This design was run with modified .lib files in place of the original ASAP7 PDK's. Gate delays, capacitances and power were changed (see the excerpt below), so these are not the results of the original ASAP7. The PDK's .lef, .gds and wire RC files are unchanged.

$ cat src/rtl/mmio_responder_if.sv
// mmio_responder_if: MEM-stage bus between the pipeline and the MMIO responder.
interface mmio_responder_if;
    logic        MemRead;
    logic        MemWrite;
    logic [31:0] Address;
    logic [31:0] WriteData;
    logic [31:0] ReadData;
    logic        Hit;

    modport master (
        output MemRead, MemWrite, Address, WriteData,
        input  ReadData, Hit
    );

    modport slave (
        input  MemRead, MemWrite, Address, WriteData,
        output ReadData, Hit
    );
endinterface

$ cat src/rtl/mmio_responder.sv
// mmio_responder: 32-byte MMIO window with output port, synchronized input port,
// rising-edge capture and a one-shot/auto-reload down-counting timer.
module mmio_responder #(
    parameter logic [31:0] BASE_ADDR = 32'h1001_0100
) (
    input  logic            clk,
    input  logic            reset,
    mmio_responder_if.slave bus,
    input  logic [7:0]      PortIn,
    output logic [31:0]     PortOut,
    output logic            TimerIrq
);
    logic [7:0]  syncA, syncB, edgeFlags;
    logic [1:0]  timerCtrl;
    logic [31:0] timerLoad, timerCount;
    logic [2:0]  offset;
    logic        expired, wrEn, expire;

    assign bus.Hit  = bus.Address[31:5] == BASE_ADDR[31:5] && bus.Address[1:0] == 2'b00;
    assign offset   = bus.Address[4:2];
    assign wrEn     = bus.MemWrite && bus.Hit;
    assign expire   = timerCtrl[0] && timerCount == 32'd0;
    assign TimerIrq = expired;

    always_comb begin
        bus.ReadData = 32'd0;
        if (bus.MemRead && bus.Hit && !reset)
            case (offset)
                3'd0:    bus.ReadData = PortOut;
                3'd1:    bus.ReadData = {24'd0, syncB};
                3'd2:    bus.ReadData = {24'd0, edgeFlags};
                3'd3:    bus.ReadData = {30'd0, timerCtrl};
                3'd4:    bus.ReadData = timerLoad;
                3'd5:    bus.ReadData = timerCount;
                3'd6:    bus.ReadData = {31'd0, expired};
                default: bus.ReadData = 32'd0;
            endcase
    end

    always_ff @(posedge clk) begin
        if (reset) begin
            PortOut    <= '0;
            syncA      <= '0;
            syncB      <= '0;
            edgeFlags  <= '0;
            timerCtrl  <= '0;
            timerLoad  <= '0;
            timerCount <= '0;
            expired    <= 1'b0;
        end else begin
            syncA <= PortIn;
            syncB <= syncA;
            // syncA & ~syncB is the rise that syncB is about to show; set beats W1C
            edgeFlags <= (edgeFlags & ~((wrEn && offset == 3'd2) ? bus.WriteData[7:0] : 8'h00))
                         | (syncA & ~syncB);
            if (wrEn && offset == 3'd0)
                PortOut <= bus.WriteData;
            if (wrEn && offset == 3'd3)
                timerCtrl <= bus.WriteData[1:0];
            else if (expire && !timerCtrl[1])
                timerCtrl[0] <= 1'b0;
            if (wrEn && offset == 3'd4) begin
                timerLoad  <= bus.WriteData;
                timerCount <= bus.WriteData;
            end else if (expire)
                timerCount <= timerCtrl[1] ? timerLoad : 32'd0;
            else if (timerCtrl[0])
                timerCount <= timerCount - 32'd1;
            expired <= expire || (expired && !(wrEn && offset == 3'd6 && bus.WriteData[0]));
        end
    end
endmodule
$ cat src/flat_wrapper.sv
// flat-port wrapper written by rule: the top's interface ports become plain ports
module mmio_responder_flat 
#(
    parameter logic [31:0] BASE_ADDR = 32'h1001_0100
)
  (clk, reset, PortIn, PortOut, TimerIrq, bus_MemRead, bus_MemWrite, bus_Address, bus_WriteData, bus_ReadData, bus_Hit);
  mmio_responder_if bus_i ();
  input  logic clk;
  input  logic reset;
  input  logic [7:0] PortIn;
  output logic [31:0] PortOut;
  output logic TimerIrq;
  input wire logic [$bits(bus_i.MemRead)-1:0] bus_MemRead;
  input wire logic [$bits(bus_i.MemWrite)-1:0] bus_MemWrite;
  input wire logic [$bits(bus_i.Address)-1:0] bus_Address;
  input wire logic [$bits(bus_i.WriteData)-1:0] bus_WriteData;
  output wire logic [$bits(bus_i.ReadData)-1:0] bus_ReadData;
  output wire logic [$bits(bus_i.Hit)-1:0] bus_Hit;
  assign bus_i.MemRead = bus_MemRead;
  assign bus_i.MemWrite = bus_MemWrite;
  assign bus_i.Address = bus_Address;
  assign bus_i.WriteData = bus_WriteData;
  assign bus_ReadData = bus_i.ReadData;
  assign bus_Hit = bus_i.Hit;
  mmio_responder #(.BASE_ADDR(BASE_ADDR)) u_core (.clk(clk), .reset(reset), .bus(bus_i), .PortIn(PortIn), .PortOut(PortOut), .TimerIrq(TimerIrq));
endmodule
$ cat config.mk
export PLATFORM = asap7
export DESIGN_NAME = mmio_responder_flat
export DESIGN_NICKNAME = d
export VERILOG_FILES = /design/src/rtl/mmio_responder_if.sv /design/src/rtl/mmio_responder.sv /design/src/flat_wrapper.sv
export SDC_FILE = /design/constraint.sdc
export NUM_CORES = 1
export LEC_CHECK = 0
export BUFFER_PORTS_ARGS = -buffer_cell BUFx4_ASAP7_75t_R
export CORE_UTILIZATION = 60
export CORNER = TC
export CTS_BUF_LIST = BUFx2_ASAP7_75t_R BUFx4_ASAP7_75t_R BUFx8_ASAP7_75t_R
export CTS_CLUSTER_DIAMETER = 20
export DETAILED_ROUTE_END_ITERATION = 12
export MAX_ROUTING_LAYER = M5
export PLACE_DENSITY = 0.85
export SKIP_CTS_REPAIR_TIMING = 1
export SLEW_MARGIN = 20
export SYNTH_ARGS = -nofsm -noshare
export SYNTH_HDL_FRONTEND = slang
export SYNTH_SLANG_ARGS = --single-unit
export TC_NLDM_LIB_FILES = /design/modified/asap7sc7p5t_AO_RVT_TT_nldm_211120.lib /design/modified/asap7sc7p5t_INVBUF_RVT_TT_nldm_220122.lib /design/modified/asap7sc7p5t_OA_RVT_TT_nldm_211120.lib /design/modified/asap7sc7p5t_SIMPLE_RVT_TT_nldm_211120.lib /design/modified/asap7sc7p5t_SEQ_RVT_TT_nldm_220123.lib
$ cat constraint.sdc
# times in ps, capacitances in fF
create_clock -name clk -period 540 [get_ports clk]
set_clock_uncertainty 5 [all_clocks]
set_input_delay 27 -clock clk [delete_from_list [all_inputs] [get_ports clk]]
set_output_delay 27 -clock clk [all_outputs]
set_load 5 [all_outputs]
$ cat asap7_excerpts/config.mk
# Excerpt of asap7/config.mk
# The design's config.mk overrides what is set with ?=.
export DONT_USE_CELLS          = *x1p*_ASAP7* *xp*_ASAP7*
export DONT_USE_CELLS          += SDF* ICG*
export IO_PLACER_H             ?= M4
export IO_PLACER_V             ?= M5
export PLACE_DENSITY ?= 0.60
export MIN_ROUTING_LAYER       ?= M2
export MIN_CLK_ROUTING_LAYER   ?= M4
export MAX_ROUTING_LAYER       ?= M7
$ cat asap7_excerpts/tech.lef
# Excerpt of asap7/lef/asap7_tech_1x_201209.lef
LAYER M1
  TYPE ROUTING ;
  DIRECTION VERTICAL ;
  PITCH 0.036 ;
  WIDTH 0.018 ;
END M1
LAYER M2
  TYPE ROUTING ;
  DIRECTION HORIZONTAL ;
  WIDTH 0.018 ;
  PITCH 0.045 0.036 ;
END M2
LAYER M3
  TYPE ROUTING ;
  DIRECTION VERTICAL ;
  PITCH 0.036 ;
  WIDTH 0.018 ;
END M3
LAYER M4
  TYPE ROUTING ;
  DIRECTION HORIZONTAL ;
  PITCH 0.048 ;
  WIDTH 0.024 ;
END M4
LAYER M5
  TYPE ROUTING ;
  DIRECTION VERTICAL ;
  PITCH 0.048 ;
  WIDTH 0.024 ;
END M5
LAYER M6
  TYPE ROUTING ;
  DIRECTION HORIZONTAL ;
  PITCH 0.064 ;
  WIDTH 0.032 ;
END M6
LAYER M7
  TYPE ROUTING ;
  DIRECTION VERTICAL ;
  PITCH 0.064 ;
  WIDTH 0.032 ;
  TYPE ROUTING ;
  DIRECTION VERTICAL ;
END M7
# Excerpt of asap7/lef/asap7sc7p5t_28_R_1x_220121a.lef
SITE asap7sc7p5t
  CLASS CORE ;
  SIZE 0.054 BY 0.270 ;
END asap7sc7p5t
$ cat asap7_excerpts/setRC.tcl
# Excerpt of asap7/setRC.tcl
# kohm/um and fF/um, for estimates until the routed wires are extracted.
set_layer_rc -layer M2 -resistance 4.62311E-02 -capacitance 1.84542E-01
set_layer_rc -layer M3 -resistance 3.63251E-02 -capacitance 1.53955E-01
set_layer_rc -layer M4 -resistance 2.03083E-02 -capacitance 1.89434E-01
set_layer_rc -layer M5 -resistance 1.93005E-02 -capacitance 1.71593E-01
set_layer_rc -layer M6 -resistance 1.18619E-02 -capacitance 1.76146E-01
set_layer_rc -layer M7 -resistance 1.25311E-02 -capacitance 1.47030E-01
set_wire_rc -signal -resistance 3.23151E-02 -capacitance 1.73323E-01
set_wire_rc -clock -resistance 5.13971E-02 -capacitance 1.44549E-01
$ cat asap7_excerpts/modified/cells.lib
/* Modified .lib (not the original ASAP7 values) */
/* Excerpt of the modified library that the flow read. It holds, for a selection of cell families,
   the type with the most instances after synthesis of run 1. It also covers part of the worst setup
   path after synthesis of run 1. Some of that path's arcs have their delay table, with only the
   index points near the path's slews and loads. Where several tables fit an arc's edges, the
   slowest sets its delay; tables that set no delay on this path are left out. Further tables are
   examples, with their first few index points only. All files have the units and conditions of the
   first. Other cells, attributes and tables are omitted. */
/* /design/modified/asap7sc7p5t_AO_RVT_TT_nldm_211120.lib (modified) */
library (asap7sc7p5t_AO_RVT_TT_nldm_211120) {
  delay_model : table_lookup;
  capacitive_load_unit (1,ff);
  leakage_power_unit : "1pW";
  time_unit : "1ps";
  voltage_unit : "1V";
  input_threshold_pct_fall : 50;
  input_threshold_pct_rise : 50;
  nom_voltage : 0.7;
  output_threshold_pct_fall : 50;
  output_threshold_pct_rise : 50;
  slew_lower_threshold_pct_fall : 10;
  slew_lower_threshold_pct_rise : 10;
  slew_upper_threshold_pct_fall : 90;
  slew_upper_threshold_pct_rise : 90;
  lu_table_template (delay_template_7x7_x1) {
    variable_1 : input_net_transition;
    variable_2 : total_output_net_capacitance;
  }
  cell (AOI21x1_ASAP7_75t_R) {
    area : 0.11664;
    leakage_power () {
      value : 219.639;
    }
    pin (Y) {
      direction : output;
      function : "(!A1 * !B) + (!A2 * !B)";
      max_capacitance : 23.04;
      timing () {
        related_pin : "A1";
        timing_sense : negative_unate;
        timing_type : combinational;
        cell_rise (delay_template_7x7_x1) {
          index_1 ("5, 10");
          index_2 ("0.36, 0.72");
          values ( \
            "7.31935, 8.68816", \
            "8.43658, 9.7924" \
          );
        }
      }
    }
    pin (A1) {
      direction : input;
      capacitance : 0.934517;
      rise_capacitance : 0.923017;
      fall_capacitance : 0.934517;
    }
    pin (A2) {
      direction : input;
      capacitance : 0.809163;
      rise_capacitance : 0.809163;
      fall_capacitance : 0.808471;
    }
    pin (B) {
      direction : input;
      capacitance : 0.952871;
      rise_capacitance : 0.952871;
      fall_capacitance : 0.951216;
    }
  }
}
/* /design/modified/asap7sc7p5t_INVBUF_RVT_TT_nldm_220122.lib (modified) */
library (asap7sc7p5t_INVBUF_RVT_TT_nldm_211120) {
  lu_table_template (delay_template_7x7_x1) {
    variable_1 : input_net_transition;
    variable_2 : total_output_net_capacitance;
  }
  cell (BUFx2_ASAP7_75t_R) {
    area : 0.0729;
    leakage_power () {
      value : 212.825;
    }
    pin (Y) {
      direction : output;
      function : "A";
      max_capacitance : 92.16;
    }
    pin (A) {
      direction : input;
      capacitance : 0.36331;
      rise_capacitance : 0.36331;
      fall_capacitance : 0.363276;
    }
  }
  cell (BUFx6f_ASAP7_75t_R) {
    area : 0.1458;
    pin (Y) {
      direction : output;
      function : "A";
      max_capacitance : 184.32;
      timing () {
        related_pin : "A";
        timing_sense : positive_unate;
        timing_type : combinational;
        cell_fall (delay_template_7x7_x1) {
          index_1 ("5, 10, 20, 40");
          index_2 ("2.88, 5.76, 11.52, 23.04");
          values ( \
            "16.49, 18.8285, 22.7387, 29.7183", \
            "18.3932, 20.7336, 24.6517, 31.6421", \
            "22.1108, 24.4181, 28.3366, 35.3103", \
            "28.3646, 30.7864, 34.841, 41.872" \
          );
        }
      }
    }
    pin (A) {
      direction : input;
      capacitance : 0.817952;
      rise_capacitance : 0.817149;
      fall_capacitance : 0.817952;
    }
  }
  cell (INVx1_ASAP7_75t_R) {
    area : 0.04374;
    leakage_power () {
      value : 81.8541;
    }
    pin (Y) {
      direction : output;
      function : "!A";
      max_capacitance : 46.08;
      timing () {
        related_pin : "A";
        timing_sense : negative_unate;
        timing_type : combinational;
        cell_rise (delay_template_7x7_x1) {
          index_1 ("5, 10");
          index_2 ("0.72, 1.44, 2.88");
          values ( \
            "5.80201, 8.26665, 13.0834", \
            "7.30746, 9.75736, 14.5428" \
          );
        }
      }
    }
    pin (A) {
      direction : input;
      capacitance : 0.539337;
      rise_capacitance : 0.539337;
      fall_capacitance : 0.539093;
    }
  }
}
/* /design/modified/asap7sc7p5t_OA_RVT_TT_nldm_211120.lib (modified) */
library (asap7sc7p5t_OA_RVT_TT_nldm_211120) {
  lu_table_template (delay_template_7x7_x1) {
    variable_1 : input_net_transition;
    variable_2 : total_output_net_capacitance;
  }
  power_lut_template (power_template_7x7_x1) {
    variable_1 : input_transition_time;
    variable_2 : total_output_net_capacitance;
  }
  cell (OA211x2_ASAP7_75t_R) {
    area : 0.11664;
    leakage_power () {
      value : 407.206;
    }
    pin (Y) {
      direction : output;
      function : "(A1 * B * C) + (A2 * B * C)";
      max_capacitance : 92.16;
      internal_power () {
        related_pin : "C";
        when : "(!A1 * A2 * B)";
        rise_power (power_template_7x7_x1) {
          index_1 ("5, 10");
          index_2 ("1.44, 2.88");
          values ( \
            "0.178802, 0.184675", \
            "0.176929, 0.182935" \
          );
        }
      }
    }
    pin (A1) {
      direction : input;
      capacitance : 0.322141;
      rise_capacitance : 0.318861;
      fall_capacitance : 0.322141;
    }
    pin (A2) {
      direction : input;
      capacitance : 0.341159;
      rise_capacitance : 0.34099;
      fall_capacitance : 0.341159;
    }
    pin (B) {
      direction : input;
      capacitance : 0.259916;
      rise_capacitance : 0.259916;
      fall_capacitance : 0.255782;
    }
    pin (C) {
      direction : input;
      capacitance : 0.26694;
      rise_capacitance : 0.26694;
      fall_capacitance : 0.261265;
    }
  }
  cell (OA21x2_ASAP7_75t_R) {
    area : 0.10206;
    pin (Y) {
      direction : output;
      function : "(A1 * B) + (A2 * B)";
      max_capacitance : 92.16;
      timing () {
        related_pin : "B";
        timing_sense : positive_unate;
        timing_type : combinational;
        when : "(A1 * !A2)";
        cell_rise (delay_template_7x7_x1) {
          index_1 ("10, 20, 40");
          index_2 ("1.44, 2.88, 5.76");
          values ( \
            "25.9263, 30.0801, 37.3042", \
            "28.5126, 32.6598, 39.8708", \
            "33.1036, 37.3012, 44.5753" \
          );
        }
      }
    }
    pin (A1) {
      direction : input;
      capacitance : 0.366091;
      rise_capacitance : 0.361116;
      fall_capacitance : 0.366091;
    }
    pin (A2) {
      direction : input;
      capacitance : 0.386028;
      rise_capacitance : 0.38539;
      fall_capacitance : 0.386028;
    }
    pin (B) {
      direction : input;
      capacitance : 0.377952;
      rise_capacitance : 0.377952;
      fall_capacitance : 0.372973;
    }
  }
}
/* /design/modified/asap7sc7p5t_SIMPLE_RVT_TT_nldm_211120.lib (modified) */
library (asap7sc7p5t_SIMPLE_RVT_TT_nldm_211120) {
  lu_table_template (delay_template_7x7_x1) {
    variable_1 : input_net_transition;
    variable_2 : total_output_net_capacitance;
  }
  power_lut_template (power_template_7x7_x1) {
    variable_1 : input_transition_time;
    variable_2 : total_output_net_capacitance;
  }
  cell (AND2x2_ASAP7_75t_R) {
    area : 0.08748;
    leakage_power () {
      value : 227.675;
    }
    pin (Y) {
      direction : output;
      function : "(A * B)";
      max_capacitance : 92.16;
      timing () {
        related_pin : "A";
        timing_sense : positive_unate;
        timing_type : combinational;
        cell_rise (delay_template_7x7_x1) {
          index_1 ("5, 10");
          index_2 ("1.44, 2.88, 5.76");
          values ( \
            "13.5389, 16.0355, 20.373", \
            "14.3828, 16.8719, 21.2261" \
          );
        }
      }
    }
    pin (A) {
      direction : input;
      capacitance : 0.367328;
      rise_capacitance : 0.367328;
      fall_capacitance : 0.357278;
    }
    pin (B) {
      direction : input;
      capacitance : 0.400005;
      rise_capacitance : 0.399779;
      fall_capacitance : 0.400005;
    }
  }
  cell (NAND2x1_ASAP7_75t_R) {
    area : 0.08748;
    leakage_power () {
      value : 136.853;
    }
    pin (Y) {
      direction : output;
      function : "(!A) + (!B)";
      max_capacitance : 46.08;
      timing () {
        related_pin : "A";
        timing_sense : negative_unate;
        timing_type : combinational;
        cell_rise (delay_template_7x7_x1) {
          index_1 ("5, 10");
          index_2 ("0.72, 1.44, 2.88");
          values ( \
            "12.4525, 16.0096, 22.9474", \
            "14.511, 18.1848, 25.0994" \
          );
        }
      }
      internal_power () {
        related_pin : "B";
        rise_power (power_template_7x7_x1) {
          index_1 ("5, 10");
          index_2 ("0.72, 1.44, 2.88");
          values ( \
            "0.22104, 0.229833, 0.236955", \
            "0.212344, 0.219233, 0.227202" \
          );
        }
      }
    }
    pin (A) {
      direction : input;
      capacitance : 0.950576;
      rise_capacitance : 0.950576;
      fall_capacitance : 0.915812;
    }
    pin (B) {
      direction : input;
      capacitance : 0.950718;
      rise_capacitance : 0.949289;
      fall_capacitance : 0.950718;
    }
  }
  cell (NOR2x1_ASAP7_75t_R) {
    area : 0.08748;
    leakage_power () {
      value : 118.17;
    }
    pin (Y) {
      direction : output;
      function : "(!A * !B)";
      max_capacitance : 46.08;
    }
    pin (A) {
      direction : input;
      capacitance : 0.851156;
      rise_capacitance : 0.819182;
      fall_capacitance : 0.851156;
    }
    pin (B) {
      direction : input;
      capacitance : 0.864603;
      rise_capacitance : 0.864603;
      fall_capacitance : 0.862503;
    }
  }
  cell (NOR2x2_ASAP7_75t_R) {
    area : 0.1458;
    pin (Y) {
      direction : output;
      function : "(!A * !B)";
      max_capacitance : 92.16;
      timing () {
        related_pin : "B";
        timing_sense : negative_unate;
        timing_type : combinational;
        cell_rise (delay_template_7x7_x1) {
          index_1 ("10, 20");
          index_2 ("1.44, 2.88");
          values ( \
            "6.72585, 8.75391", \
            "8.45118, 10.8868" \
          );
        }
      }
    }
    pin (A) {
      direction : input;
      capacitance : 1.64117;
      rise_capacitance : 1.58324;
      fall_capacitance : 1.64117;
    }
    pin (B) {
      direction : input;
      capacitance : 1.74321;
      rise_capacitance : 1.74321;
      fall_capacitance : 1.73699;
    }
  }
  cell (OR2x2_ASAP7_75t_R) {
    area : 0.08748;
    pin (Y) {
      direction : output;
      function : "(A) + (B)";
      max_capacitance : 92.16;
      timing () {
        related_pin : "A";
        timing_sense : positive_unate;
        timing_type : combinational;
        cell_fall (delay_template_7x7_x1) {
          index_1 ("20, 40");
          index_2 ("1.44, 2.88");
          values ( \
            "29.1783, 32.8437", \
            "34.1511, 37.8474" \
          );
        }
      }
    }
    pin (A) {
      direction : input;
      capacitance : 0.50165;
      rise_capacitance : 0.490503;
      fall_capacitance : 0.50165;
    }
    pin (B) {
      direction : input;
      capacitance : 0.515556;
      rise_capacitance : 0.515556;
      fall_capacitance : 0.514363;
    }
  }
  cell (OR3x1_ASAP7_75t_R) {
    area : 0.08748;
    leakage_power () {
      value : 194.609;
    }
    pin (Y) {
      direction : output;
      function : "(A) + (B) + (C)";
      max_capacitance : 46.08;
    }
    pin (A) {
      direction : input;
      capacitance : 0.585594;
      rise_capacitance : 0.585594;
      fall_capacitance : 0.583518;
    }
    pin (B) {
      direction : input;
      capacitance : 0.547531;
      rise_capacitance : 0.536326;
      fall_capacitance : 0.547531;
    }
    pin (C) {
      direction : input;
      capacitance : 0.547815;
      rise_capacitance : 0.535563;
      fall_capacitance : 0.547815;
    }
  }
  cell (OR4x1_ASAP7_75t_R) {
    area : 0.10206;
    pin (Y) {
      direction : output;
      function : "(A) + (B) + (C) + (D)";
      max_capacitance : 46.08;
      timing () {
        related_pin : "D";
        timing_sense : positive_unate;
        timing_type : combinational;
        cell_fall (delay_template_7x7_x1) {
          index_1 ("5, 10");
          index_2 ("0.72, 1.44");
          values ( \
            "39.2412, 43.5969", \
            "40.3225, 44.6648" \
          );
        }
      }
    }
    pin (A) {
      direction : input;
      capacitance : 0.590213;
      rise_capacitance : 0.590213;
      fall_capacitance : 0.586573;
    }
    pin (B) {
      direction : input;
      capacitance : 0.546336;
      rise_capacitance : 0.535663;
      fall_capacitance : 0.546336;
    }
    pin (C) {
      direction : input;
      capacitance : 0.542299;
      rise_capacitance : 0.531659;
      fall_capacitance : 0.542299;
    }
    pin (D) {
      direction : input;
      capacitance : 0.56156;
      rise_capacitance : 0.549244;
      fall_capacitance : 0.56156;
    }
  }
  cell (OR5x1_ASAP7_75t_R) {
    area : 0.11664;
    pin (Y) {
      direction : output;
      function : "(A) + (B) + (C) + (D) + (E)";
      max_capacitance : 46.08;
      timing () {
        related_pin : "D";
        timing_sense : positive_unate;
        timing_type : combinational;
        cell_fall (delay_template_7x7_x1) {
          index_1 ("10, 20");
          index_2 ("0.72, 1.44, 2.88");
          values ( \
            "49.0337, 53.8955, 61.6571", \
            "51.1961, 56.0387, 63.8271" \
          );
        }
      }
      timing () {
        related_pin : "E";
        timing_sense : positive_unate;
        timing_type : combinational;
        cell_fall (delay_template_7x7_x1) {
          index_1 ("10, 20");
          index_2 ("0.72, 1.44, 2.88");
          values ( \
            "49.7872, 54.6246, 62.4205", \
            "51.8038, 56.6468, 64.4363" \
          );
        }
      }
    }
    pin (A) {
      direction : input;
      capacitance : 0.511494;
      rise_capacitance : 0.511494;
      fall_capacitance : 0.510144;
    }
    pin (B) {
      direction : input;
      capacitance : 0.46497;
      rise_capacitance : 0.453574;
      fall_capacitance : 0.46497;
    }
    pin (C) {
      direction : input;
      capacitance : 0.463326;
      rise_capacitance : 0.451603;
      fall_capacitance : 0.463326;
    }
    pin (D) {
      direction : input;
      capacitance : 0.46395;
      rise_capacitance : 0.452471;
      fall_capacitance : 0.46395;
    }
    pin (E) {
      direction : input;
      capacitance : 0.500885;
      rise_capacitance : 0.488574;
      fall_capacitance : 0.500885;
    }
  }
  cell (XNOR2x2_ASAP7_75t_R) {
    area : 0.16038;
    leakage_power () {
      value : 293.306;
    }
    pin (Y) {
      direction : output;
      function : "(A * B) + (!A * !B)";
      max_capacitance : 92.16;
      timing () {
        related_pin : "A";
        timing_sense : positive_unate;
        timing_type : combinational;
        when : "B";
        cell_rise (delay_template_7x7_x1) {
          index_1 ("5, 10, 20");
          index_2 ("1.44, 2.88, 5.76");
          values ( \
            "23.6847, 27.6819, 34.5462", \
            "24.9335, 28.9302, 35.7959", \
            "27.3651, 31.3484, 38.1886" \
          );
        }
      }
    }
    pin (A) {
      direction : input;
      capacitance : 0.729491;
      rise_capacitance : 0.726295;
      fall_capacitance : 0.729491;
    }
    pin (B) {
      direction : input;
      capacitance : 0.705261;
      rise_capacitance : 0.705261;
      fall_capacitance : 0.626827;
    }
  }
}
/* /design/modified/asap7sc7p5t_SEQ_RVT_TT_nldm_220123.lib (modified) */
library (asap7sc7p5t_SEQ_RVT_TT_nldm_220123) {
  lu_table_template (delay_template_7x7) {
    variable_1 : input_net_transition;
    variable_2 : total_output_net_capacitance;
  }
  power_lut_template (passive_power_template_7x1) {
    variable_1 : input_transition_time;
  }
  cell (DFFHQNx1_ASAP7_75t_R) {
    area : 0.2916;
    leakage_power () {
      value : 558.261;
    }
    pin (QN) {
      direction : output;
      function : "IQN";
      max_capacitance : 46.08;
      timing () {
        related_pin : "CLK";
        timing_sense : non_unate;
        timing_type : rising_edge;
        cell_rise (delay_template_7x7) {
          index_1 ("5, 10");
          index_2 ("0.72, 1.44, 2.88");
          values ( \
            "42.197, 46.5827, 53.7254", \
            "43.7502, 48.1407, 55.285" \
          );
        }
      }
    }
    pin (CLK) {
      direction : input;
      capacitance : 0.34181;
      rise_capacitance : 0.341616;
      fall_capacitance : 0.34181;
      internal_power () {
        when : "(!D * !QN)";
        fall_power (passive_power_template_7x1) {
          index_1 ("5, 10");
          values ( \
            "0.591052, 0.587517" \
          );
        }
      }
    }
    pin (D) {
      direction : input;
      capacitance : 0.402352;
      rise_capacitance : 0.402352;
      fall_capacitance : 0.400108;
    }
    ff (IQN,IQNN) {
      clocked_on : "CLK";
      next_state : "!D";
    }
  }
}
The following results are with the modified .lib, not the original.
Yosys cells after proc, flatten, opt, wreduce, memory -nomap -nowiden
Index checks and enable logic that the tools add are counted.
{ "word_totals": {"regBits": 123, "input_bits": 76, "out_inout_bits": 66} }
{ "op_classes": {"addsub": 1, "eq_ne": 7, "mux": 9, "bitwise_logic": 5, "n_reduce_logical": 22} }
{ "ops": {"columns": ["op", "count"], "rows": [
  ["$pmux W32 S7", 1],
  ["$mux W32", 5],
  ["$logic_not A32 Y1", 1],
  ["$sub A32 B1 Y32 const B", 1],
  ["$eq A27 B24 Y1 const B", 1],
  ["$and A8 B8 Y8", 2],
  ["$not A8 Y8", 2],
  ["$logic_and A1 B1 Y1", 13],
  ["$eq A3 B3 Y1 const B", 3],
  ["$mux W8", 1],
  ["$or A8 B8 Y8", 1],
  ["$eq A3 B2 Y1 const B", 2],
  ["$eq A3 B1 Y1 const B", 1],
  ["$logic_not A1 Y1", 3],
  ["$logic_not A3 Y1", 1],
  ["$reduce_bool A3 Y1", 1],
  ["$logic_not A2 Y1", 1],
  ["$mux W1", 2],
  ["$reduce_bool A2 Y1", 1],
  ["$logic_or A1 B1 Y1", 1]
]} }

Longest topological paths before layout
Gate-level depths: netlist of run 1.
{ "logic_depth": {"ltp_word": 8, "depth_mapped": 10, "ltp_nobuf": 6} }

Least setup slack after synthesis of run 1
Ideal clock, no wire load.
{ "synth_timing": {"kind": "input -> output", "from": "in bus_Address[20]", "to": "out bus_ReadData[11]", "t_arrival_ps": 321.7, "path_slack_ps": 186.3, "path_stages": 10, "path_buffers": 4, "cell_sequence": "OR4x1 > OR5x1 > OR2x2 > BUFx6f > OR5x1 > BUFx6f > NOR2x2 > BUFx3 > OA21x2 > BUFx3"} }
{ "synth_via": {"elab_chain_len": 5} }
{ "synth_rtl": {"columns": ["element", "line", "source"], "rows": [
  ["from (decl)", "flat_wrapper.sv:15", "input wire logic [$bits(bus_i.Address)-1:0] bus_Address;"],
  ["$eq A27 B24 Y1", "mmio_responder.sv:19", "assign bus.Hit = bus.Address[31:5] == BASE_ADDR[31:5] && bus.Address[1:0] == 2'b00;"],
  ["$logic_and A1 B1 Y1", "mmio_responder.sv:19", null],
  ["$logic_and A1 B1 Y1 (2 in a row)", "mmio_responder.sv:27", "if (bus.MemRead && bus.Hit && !reset)"],
  ["$mux W32", "mmio_responder.sv:27", null],
  ["to (decl)", "flat_wrapper.sv:17", "output wire logic [$bits(bus_i.ReadData)-1:0] bus_ReadData;"]
]} }
Every way passes these cells.

Final worst setup path of run 1
{ "layout_timing": {"from": "in bus_Address[13]", "to": "out bus_ReadData[29]"} }
The elaborated chain is that of the path after synthesis.

Cells and area after synthesis of run 1, for the excerpt's cell types
{ "synth_cell_usage": {"columns": ["cell", "count", "total_area_um2"], "rows": [
  ["DFFHQNx1", 123, 35.867],
  ["OA211x2", 95, 11.081],
  ["BUFx2", 94, 6.853],
  ["INVx1", 87, 3.805],
  ["NAND2x1", 83, 7.261],
  ["OA21x2", 51, 5.205],
  ["AND2x2", 43, 3.762],
  ["NOR2x1", 38, 3.324],
  ["OR3x1", 30, 2.624],
  ["AOI21x1", 28, 3.266],
  ["OR4x1", 16, 1.633],
  ["XNOR2x2", 14, 2.245],
  ["OR2x2", 14, 1.225],
  ["BUFx6f", 8, 1.166],
  ["OR5x1", 4, 0.467],
  ["NOR2x2", 1, 0.146],
  ["types not in the excerpt (21)", 236, 26.186],
  ["all cells", 965, 116.115]
]} }

Cell delays on the worst setup path before layout of run 1
Ideal clock, no wire load.
{ "synth_launch": {"kind": "input -> output", "input_arrival_ps": 27.0} }
{ "synth_path_arcs": {"columns": ["cell", "arc", "edges", "in_slew_ps", "fanout", "output_load_fF", "cell_delay_ps", "t_out_ps"], "rows": [
  ["OR4x1", "D->Y", "fall->fall", 0.0, 1, 0.50, 36.8, 63.8],
  ["OR5x1", "E->Y", "fall->fall", 13.3, 2, 1.35, 54.7, 118.5],
  ["OR2x2", "A->Y", "fall->fall", 22.5, 1, 0.82, 28.2, 146.8],
  ["BUFx6f", "A->Y", "fall->fall", 9.9, 10, 5.35, 20.4, 167.1],
  ["OR5x1", "D->Y", "fall->fall", 11.2, 1, 0.82, 50.0, 217.1],
  ["BUFx6f", "A->Y", "fall->fall", 18.1, 9, 8.65, 25.7, 242.8],
  ["NOR2x2", "B->Y", "fall->rise", 15.2, 6, 2.37, 9.1, 251.8],
  ["BUFx3", "A->Y", "rise->rise", 11.5, 10, 3.78, 22.2, 274.0],
  ["OA21x2", "B->Y", "rise->rise", 16.0, 1, 0.43, 24.6, 298.6],
  ["BUFx3", "A->Y", "rise->rise", 9.0, 1, 5.00, 23.2, 321.7]
]} }
{ "synth_path_end": {"t_arrival_ps": 321.7, "t_required_ps": 508.0, "path_slack_ps": 186.3} }

The following results are with the modified .lib, not the original.
==> results of run 1 <==
[registers in the layout, indices dropped and copies added (netlist names)]
signal,flops
u_core.edgeFlags,8
u_core.syncB,8
u_core.timerLoad,32
u_core.timerCount,32
u_core.TimerIrq,1
u_core.syncA,8
u_core.timerCtrl,2
u_core.PortOut,32
[stage by stage]
stage / setup WS [ps] / utilization / cells / power [mW]
floorplan: 186.3 / - / 965 / 0.3254
global placement: 119.5 / 0.6279 / 1039 / 0.3448
detailed placement: 114.6 / 0.6279 / 1039 / 0.3452
CTS: 115.0 / 0.6493 / 1071 / 0.5606
global route: 103.7 / 0.6760 / 1141 / 0.5787
finish: 109.4 / 0.6760 / 1141 / 0.5689
[layout make-up]
type                    instances  area (um^2)  area share
flip-flops and latches        123        35.87      0.2777
well taps                     102        2.974     0.02302
clock buffers                  21        3.295     0.02551
inverters                      87        3.820     0.02957
clock inverters                11       0.7873    0.006095
repair buffers                218        20.51      0.1588
multi-input cells             579        61.92      0.4793
[synth_stat cells, types with 2 or more instances]
master    instances  area share
AOI21x1          28       0.028
BUFx6f            8       0.010
AOI221x1          3      0.0053
OA22x2            6      0.0075
OA211x2          95       0.095
AO32x1           12       0.012
AND5x1            8      0.0080
NAND3x1           2      0.0028
AO21x1           28       0.021
AND4x1           25       0.022
INVx1            87       0.033
AO22x1            3      0.0034
AOI211x1         11       0.017
OR4x1            16       0.014
OA31x2            4      0.0075
AND2x2           43       0.032
AND3x1           24       0.018
BUFx3            73       0.055
NAND2x1          83       0.063
OAI21x1          13       0.013
OR5x1             4      0.0040
BUFx2            94       0.059
XNOR2x2          14       0.019
XOR2x2           10       0.014
OR2x2            14       0.011
OA21x2           51       0.045
OA222x2           6      0.0090
NOR2x1           38       0.029
DFFHQNx1        123        0.31
OR3x1            30       0.023
AO221x1           3      0.0038
[cell families (layout without fill, tap and decap cells)]
family,after synthesis,after routing,synth area share
DFF,123,123,0.3089
AOI/OAI and AO/OA,265,265,0.2710
xor gates and xnor gates,24,24,0.03315
buffers and inverters,263,337,0.1578
and+or+nand+nor,290,290,0.2292
[power breakdown]
part,internal [mW],leakage (nW),total [mW],switching (mW)
registers,0.282,65.8,0.285,0.00216
clock network,0.135,8.15,0.223,0.0877
logic,0.0379,192,0.0611,0.0230
total,0.456,266,0.569,0.113
[worst max-delay path, stage by stage]
cell    delay, ps
BUFx4          23
OR4x1          41
OR3x1          38
OR3x1          56
OR5x1          99
NOR2x2         41
OA21x2         35
BUFx4          30
[worst max path at each step]
stage / to / depth (start not counted) / slack [ps]
2_1_floorplan: bus_ReadData[11] / 10 / 186
3_3_place_gp: bus_ReadData[29] / 8 / 120
3_5_place_dp: bus_ReadData[29] / 8 / 115
4_1_cts: bus_ReadData[29] / 8 / 115
5_1_grt: bus_ReadData[29] / 8 / 104
6_report: bus_ReadData[29] / 8 / 109
[layer usage]
| layer | up-vias | routed length, um |
|---|---|---|
| M1 | 3381 | - |
| M2 | 4598 | 864 |
| M3 | 692 | 1310 |
| M4 | 123 | 322 |
| M5 | 0 | 133 |
| M6 | 0 | 0 |
| M7 | - | 0 |
==> results.py, run 1 <==
metrics = {
    "clock_tree": {
        "clockBufferDepth": 2,
        "numCtsBuffers": 17,
        "htree_num_levels": 4,
        "root_buffer": "BUFx4",
        "clock_latency_ps": 74,
        "path_clk_slew_ps": 15,
        "clock-sinks": 123,
        "tritoncts": "done",
    },
    "routing": {
        "first_iter_violations": 292,
        "drc": 0,
        "antenna_left": 0,
        "vias": 8794,
        "drt_first_pass_iters": 4,
        "post_drt_wl_per_cell_um": 2.306,
        "drt-total-wl_mm": 2.631,
        "viasPerCell": 7.707,
    },
    "die": {
        "core_um2": 191.1,
        "die_w_um": 15.91,
        "dieArea_um2": 253.2,
        "rows": 51,
        "ios": 142,
        "start_util": 0.6076,
        "die_height_um": 15.91,
    },
    "worst_setup_path": {
        "worstSetupPathType": "input pin to primary output",
        "r2r-start": "u_core.timerCount[0]$_SDFFE_PP0P_",
        "r2r_cells": 7,
        "cp_max_fo": 24,
        "start_kind": "input pin",
        "r2r_setup_slack_ps": 137,
        "cp-startpoint": "bus_Address[13]",
        "worstPathRequired_ps": 508,
        "arrival_ps": 399,
        "critPathCaptureType": "primary output",
        "r2r-end": "u_core.timerCount[8]$_SDFFE_PP0P_",
    },
    "sta": {
        "period_share": 0.7973,
        "hold_violations": 0,
        "finalMaxSlewViolations": 0,
        "period_minus_slack_ps": 430.6,
        "relSlewSlack": 0.3017,
        "fin_tns_setup_ps": 0,
        "setup_viol": 0,
        "max_freq_mhz": 2323,
        "worst_pin_slew_ps": 223.4,
        "rsz0062_at_grt": "no",
        "fin_hold_ws_ps": 2.468,
    },
    "placed_design": {
        "io_buffers": 141,
        "dp_hpwl_mm": 1.812,
        "placed_area_um2": 120.0,
        "gp_congestion": 0.6344,
    },
    "global_routing": {
        "grt_pass1_vias": 7888,
        "grt_max_degree": 96,
        "track_usage": 0.1604,
        "grt_pass1_wl_mm": 3.905,
        "use_m4": 0.03485,
        "grtUsagem3": 0.2545,
        "grt_util_m2": 0.2655,
        "grt.busiest_layer": "M2",
        "grt-ovfl-total": 0,
    },
    "power_and_ir_drop": {
        "power_leakage_nw": 266.2,
        "cellPowerDensity_nw_per_um2": 4404,
        "peakVddDrop_v": 0.001825,
    },
    "yosys": {
        "synthCells": 965,
        "ys.flop_type": "DFFHQNx1",
        "yosysSeqAreaShare": 0.3089,
        "netlist_area_um2": 116.1,
        "ys_types": 37,
        "syn_nets": 1041,
        "async_flop_share": 0,
        "synth-seq-cells": 123,
        "synth.avg_cell_area_um2": 0.1203,
        "yosys_warnings": 1,
    },
    "final_layout": {
        "antenna_cells": 0,
        "nets": 1102,
        "final_cell_mix": "142 x BUFx4, 123 x DFFHQNx1, 95 x OA211x2",
        "nFillCells": 965,
        "syn_to_final_growth_pct": 11.25,
        "final_common_cell": "BUFx4",
        "fin_area_um2": 129.2,
        "drive_gt1_frac": 0.4783,
    },
    "outcome": {
        "status": "complete, no violations",
    },
    "hold_path": {
        "min_path_cells": 4,
        "worstHoldStart": "bus_WriteData[23]",
        "hold_path_class": "input pin to flop",
        "min_to": "u_core.timerLoad[23]$_SDFFE_PP0P_",
    },
    "flow_run": {
        "maxCapViolCount": 0,
    },
}
(Power assumes the default switching activity.)
==> run 2, diff against run 1 <==
--- a/config.mk
+++ b/config.mk
@@ -6,13 +6,13 @@
 export NUM_CORES = 1
 export LEC_CHECK = 0
 export BUFFER_PORTS_ARGS = -buffer_cell BUFx4_ASAP7_75t_R
-export CORE_UTILIZATION = 60
+export CORE_UTILIZATION = 59
 export CORNER = TC
 export CTS_BUF_LIST = BUFx2_ASAP7_75t_R BUFx4_ASAP7_75t_R BUFx8_ASAP7_75t_R
 export CTS_CLUSTER_DIAMETER = 20
 export DETAILED_ROUTE_END_ITERATION = 12
 export MAX_ROUTING_LAYER = M5
-export PLACE_DENSITY = 0.85
+export PLACE_DENSITY = 0.84
 export SKIP_CTS_REPAIR_TIMING = 1
 export SLEW_MARGIN = 20
 export SYNTH_ARGS = -nofsm -noshare
==> constraint.sdc (replaced) <==
# times in ps, capacitances in fF
create_clock -name clk -period 440 [get_ports clk]
set_clock_uncertainty 5 [all_clocks]
set_input_delay 22 -clock clk [delete_from_list [all_inputs] [get_ports clk]]
set_output_delay 22 -clock clk [all_outputs]
set_load 5 [all_outputs]
The following results are with the modified .lib, not the original.
==> run 2 against run 1 <==
Compared with the run above:
- core utilization grew 0.70 points
- combinational power grew 27%
- power grew 26%
- sequential share of layout area shrank 0.50 points
- sequential cell count is the same
- via count grew 2.6%
- non-clock buffer count grew 20
- largest cell class unchanged
- first-iteration DRC count shrank 14%
- critical path type unchanged
- largest power group unchanged
- global-route usage shrank 0.36 points
==> results.py, run 2 (synthesis results as in run 1) <==
metrics = {
    "routing": {
        "drt_first_pass_iters": 4,
        "drc": 0,
        "post_drt_wl_per_cell_um": 2.288,
        "drt-total-wl_mm": 2.656,
        "vias": 9027,
        "antenna_left": 0,
        "first_iter_violations": 251,
        "viasPerCell": 7.775,
    },
    "final_layout": {
        "antenna_cells": 0,
        "syn_to_final_growth_pct": 13.29,
        "final_common_cell": "BUFx4",
        "final_cell_mix": "142 x BUFx4, 123 x DFFHQNx1, 95 x OA211x2",
        "fin_area_um2": 131.5,
        "drive_gt1_frac": 0.4882,
        "nets": 1122,
        "reg.largest.list": "u_core.PortOut (32), u_core.timerCount (32), u_core.timerLoad (32)",
        "nFillCells": 986,
    },
    "clock_tree": {
        "htree_num_levels": 4,
        "clock_latency_ps": 74,
        "clockBufferDepth": 2,
        "path_clk_slew_ps": 15,
        "clock-sinks": 123,
        "root_buffer": "BUFx4",
        "tritoncts": "done",
        "numCtsBuffers": 17,
    },
    "die": {
        "core_um2": 192.6,
        "dieArea_um2": 256.9,
        "ios": 142,
        "die_w_um": 16.03,
        "die_height_um": 16.03,
        "rows": 51,
        "start_util": 0.6029,
    },
    "sta": {
        "period_minus_slack_ps": 376.3,
        "setup_viol": 0,
        "period_share": 0.8552,
        "relSlewSlack": 0.4619,
        "fin_tns_setup_ps": 0,
        "worst_pin_slew_ps": 172.2,
        "max_freq_mhz": 2658,
        "finalMaxSlewViolations": 0,
        "hold_violations": 0,
        "rsz0062_at_grt": "no",
    },
    "worst_setup_path": {
        "slowest_stage": "OR5x1",
        "cp_cell_sequence": "BUFx4, OR4x1, OR3x1, OR3x1, OR5x1, NOR2x2, OA21x2, BUFx4",
        "path_delay_family": "simple AND/OR/NAND/NOR gates",
        "r2r_setup_slack_ps": 71,
        "path_depth": 8,
        "cp_num_buf_inv": 2,
        "r2r-start": "u_core.timerCount[2]$_SDFFE_PP0P_",
        "cp-startpoint": "bus_Address[13]",
        "cp_slowest_stage_delay_ps": 69,
        "crit_path_end": "bus_ReadData[13]",
        "worstSetupPathType": "input pin to primary output",
        "worstPathRequired_ps": 413,
        "r2r_cells": 7,
        "start_kind": "input pin",
        "cp_max_fo": 24,
        "r2r-end": "u_core.timerCount[3]$_SDFFE_PP0P_",
        "arrival_ps": 349,
        "critPathCaptureType": "primary output",
    },
    "placed_design": {
        "dp_hpwl_mm": 1.798,
        "io_buffers": 141,
        "gp_congestion": 0.6351,
        "placed_area_um2": 121.3,
    },
    "global_routing": {
        "grt_pass1_wl_mm": 4.036,
        "grt_pass1_vias": 8014,
        "grt_max_degree": 68,
        "track_usage": 0.1568,
        "grt-ovfl-total": 0,
    },
    "hold_path": {
        "hold_path_class": "input pin to flop",
    },
    "power_and_ir_drop": {
        "cellPowerDensity_nw_per_um2": 5460,
        "power_leakage_nw": 273.0,
        "peakVddDrop_v": 0.003086,
    },
    "outcome": {
        "status": "complete, no violations",
    },
    "flow_run": {
        "maxCapViolCount": 0,
    },
}
-- run 2: cell count changes in the layout (fill, tap and decap cells not counted), sizes merged --
cell | previous run | this run
BUF | 239 | 261
INV | 98 | 96
-- run 2: through the flow --
stage,hold slack (ps),utilization,setup slack [ps],total power [mW],cells
finish,4.444,0.6830,63.72,0.7183,1161
global route,1.619,0.6830,52.62,0.7310,1161
CTS,-35.68,0.6524,65.77,0.7043,1080
detailed placement,38.13,0.6299,52.72,0.4245,1048
global placement,37.53,0.6299,61.78,0.4241,1048
floorplan,18.59,-,96.28,0.3993,965
-- run 2: worst min-delay path, stage by stage --
cell and delay [ps]:
BUFx2 13, BUFx4 43, AOI211x1 15
-- run 2: power breakdown --
part	internal (mW)	switching (mW)	total, mW	leakage, nW
clock	0.182	0.110	0.292	8.77
sequential	0.346	0.00264	0.349	65.8
combinational	0.0485	0.0289	0.0776	198
-- run 2: worst min path at each step --
stage	start	end	slack (ps)	cells after the start
after global routing	bus_WriteData[28]	u_core.PortOut[28]$_SDFFE_PP0P_	2	3
after CTS	PortIn[4]	u_core.syncA[4]$_SDFF_PP0_	-36	2
final	reset	u_core.timerLoad[26]$_SDFFE_PP0P_	4	3
after floorplan	PortIn[0]	u_core.syncA[0]$_SDFF_PP0_	19	1
after detailed placement	u_core.syncA[7]$_SDFF_PP0_	u_core.syncB[7]$_SDFF_PP0_	38	1
after global placement	u_core.syncA[3]$_SDFF_PP0_	u_core.syncB[3]$_SDFF_PP0_	38	1
-- run 2: layout make-up --
cell class                 instances  area, um^2  area share
multi-input combinational        579       61.92      0.4707
sequential                       123       35.87      0.2727
timing repair buffer             238       22.63      0.1720
inverter                          87       3.820     0.02904
clock buffer                      23       3.645     0.02771
tap                              102       2.974     0.02261
clock inverter                     9      0.6853    0.005209
-- run 2: metal layers --
metal | part of all wire | routed length [um] | vias to the layer above | GRT usage
M7 | 0 | 0 | - | -
M6 | 0 | 0 | 0 | -
M3 | 0.49 | 1292 | 695 | 0.2419
M4 | 0.12 | 323 | 109 | 0.04128
M5 | 0.037 | 98 | 0 | 0.03108
M2 | 0.35 | 942 | 4802 | 0.2720
M1 | - | - | 3421 | -
==> run 3, diff against run 2 <==
--- a/config.mk
+++ b/config.mk
@@ -13,6 +13,7 @@
 export DETAILED_ROUTE_END_ITERATION = 12
 export MAX_ROUTING_LAYER = M5
 export PLACE_DENSITY = 0.84
+export REMOVE_ABC_BUFFERS = 1
 export SKIP_CTS_REPAIR_TIMING = 1
 export SLEW_MARGIN = 20
 export SYNTH_ARGS = -nofsm -noshare
The following results are with the modified .lib, not the original.
==> run 3 against run 2 <==
Compared with the run above:
- power rose by 3.5%
- sequential cell count did not move
- clock-buffer cell count rose by 4
- sequential power barely moved
- clock power rose by 8.2%
- design area rose by 0.59%
- register-to-register slack got worse by 6 ps
- final cell count rose by 0.26%
- combinational power fell by 0.8%
- non-clock buffer count rose by 3
- critical path type is now flop to flop
- largest power group unchanged
==> results.py, run 3 (synthesis results as in run 1) <==
metrics = {
    "placed_design": {
        "dp_slack_ps": 48.71,
        "placed_area_um2": 121.3,
        "io_buffers": 141,
        "dp_hpwl_mm": 1.693,
        "gp_congestion": 0.5999,
    },
    "worst_setup_path": {
        "worstPathRequired_ps": 501,
        "cp_cell_sequence": "AND5x1, NAND2x1, OR5x1, BUFx6f, AO221x1, OA211x2, OA21x2",
        "cp_max_fo": 13,
        "slowest_stage": "OR5x1",
        "worstSetupPathType": "flop to flop",
        "r2r_cells": 7,
        "arrival_ps": 436,
        "r2r_setup_slack_ps": 65,
        "start_kind": "flop",
        "critPathCaptureType": "flop",
        "cp_slowest_stage_delay_ps": 88,
    },
    "routing": {
        "viasPerCell": 7.636,
        "vias": 8888,
        "drc": 0,
        "post_drt_wl_per_cell_um": 2.140,
        "first_iter_violations": 169,
        "drt_first_pass_iters": 4,
        "antenna_left": 0,
        "drt-total-wl_mm": 2.491,
    },
    "clock_tree": {
        "tritoncts": "done",
        "numCtsBuffers": 17,
        "htree_num_levels": 4,
        "clock_latency_ps": 72,
        "clock-sinks": 123,
        "clockBufferDepth": 2,
        "path_clk_slew_ps": 14,
        "root_buffer": "BUFx4",
    },
    "die": {
        "rows": 51,
        "core_um2": 192.6,
        "die_w_um": 16.03,
        "dieArea_um2": 256.9,
        "start_util": 0.6029,
        "die_height_um": 16.03,
        "ios": 142,
    },
    "hold_path": {
        "hold_path_class": "input pin to flop",
        "min_path_cells": 3,
    },
    "sta": {
        "finalMaxSlewViolations": 0,
        "setup_viol": 0,
        "setup_ws_ps": 65.48,
        "max_freq_mhz": 2670,
        "period_minus_slack_ps": 374.5,
        "relSlewSlack": 0.4494,
        "rsz0062_at_grt": "no",
        "hold_violations": 0,
        "period_share": 0.8512,
        "worst_pin_slew_ps": 176.2,
        "fin_hold_ws_ps": 8.367,
    },
    "final_layout": {
        "drive_gt1_frac": 0.4896,
        "nets": 1125,
        "final_cell_mix": "142 x BUFx4, 123 x DFFHQNx1, 95 x OA211x2",
        "fin_area_um2": 132.3,
        "antenna_cells": 0,
        "final_common_cell": "BUFx4",
        "reg.largest.list": "u_core.PortOut (32), u_core.timerCount (32), u_core.timerLoad (32)",
        "syn_to_final_growth_pct": 13.95,
    },
    "outcome": {
        "status": "complete, no violations",
    },
    "global_routing": {
        "grt-ovfl-total": 0,
        "grt_max_degree": 76,
        "track_usage": 0.1455,
        "grt_pass1_vias": 7589,
        "grt_pass1_wl_mm": 3.763,
    },
    "power_and_ir_drop": {
        "power_leakage_nw": 274.7,
        "peakVddDrop_v": 0.002201,
        "cellPowerDensity_nw_per_um2": 5617,
    },
    "flow_run": {
        "maxCapViolCount": 0,
    },
}
## run 3: critical path, delay by kind of cell, from the launching register on
kind	cells	cell delay (ps)
flip-flops	1	63
AO/OA/AOI/OAI	3	94
AND/OR/NAND/NOR	3	163
buffers and inverters	1	41
## run 3: metal layers
metal,up-vias,wire length [um],global-route usage
M5,0,89,0.03516
M1,3427,-,-
M2,4747,925,0.2540
M3,607,1243,0.2279
M7,-,0,-
M4,107,233,0.02661
M6,0,0,-
## run 3: stage by stage
step	TNS, ps	utilization	instances	power (mW)
after floorplan	-372.5	-	789	0.3914
after global placement	0	0.6299	1048	0.4231
after detailed placement	0	0.6299	1048	0.4237
after CTS	0	0.6552	1080	0.7312
after global routing	0	0.6870	1164	0.7582
final	0	0.6870	1164	0.7433
## run 3: layout make-up
type | count | area, um^2
Timing Repair Buffer | 241 | 22.85
Inverter | 87 | 3.820
Multi-Input combinational cell | 579 | 61.92
Sequential cell | 123 | 35.87
Tap cell | 102 | 2.974
Clock inverter | 5 | 0.3353
Clock buffer | 27 | 4.549
Fill cell | 984 | 60.27
## run 3: final timing paths
check / end / start
max reg2reg: u_core.timerCount[3]$_SDFFE_PP0P_ / u_core.timerCount[2]$_SDFFE_PP0P_
max: u_core.timerCount[3]$_SDFFE_PP0P_ / u_core.timerCount[2]$_SDFFE_PP0P_
min reg2reg: u_core.syncB[6]$_SDFF_PP0_ / u_core.syncA[6]$_SDFF_PP0_
min: u_core.PortOut[8]$_SDFFE_PP0P_ / bus_WriteData[8]
## run 3: report_power, final
group          internal, mW  switching [mW]
Combinational        0.0486          0.0282
Sequential            0.347         0.00267
Clock                 0.218          0.0988
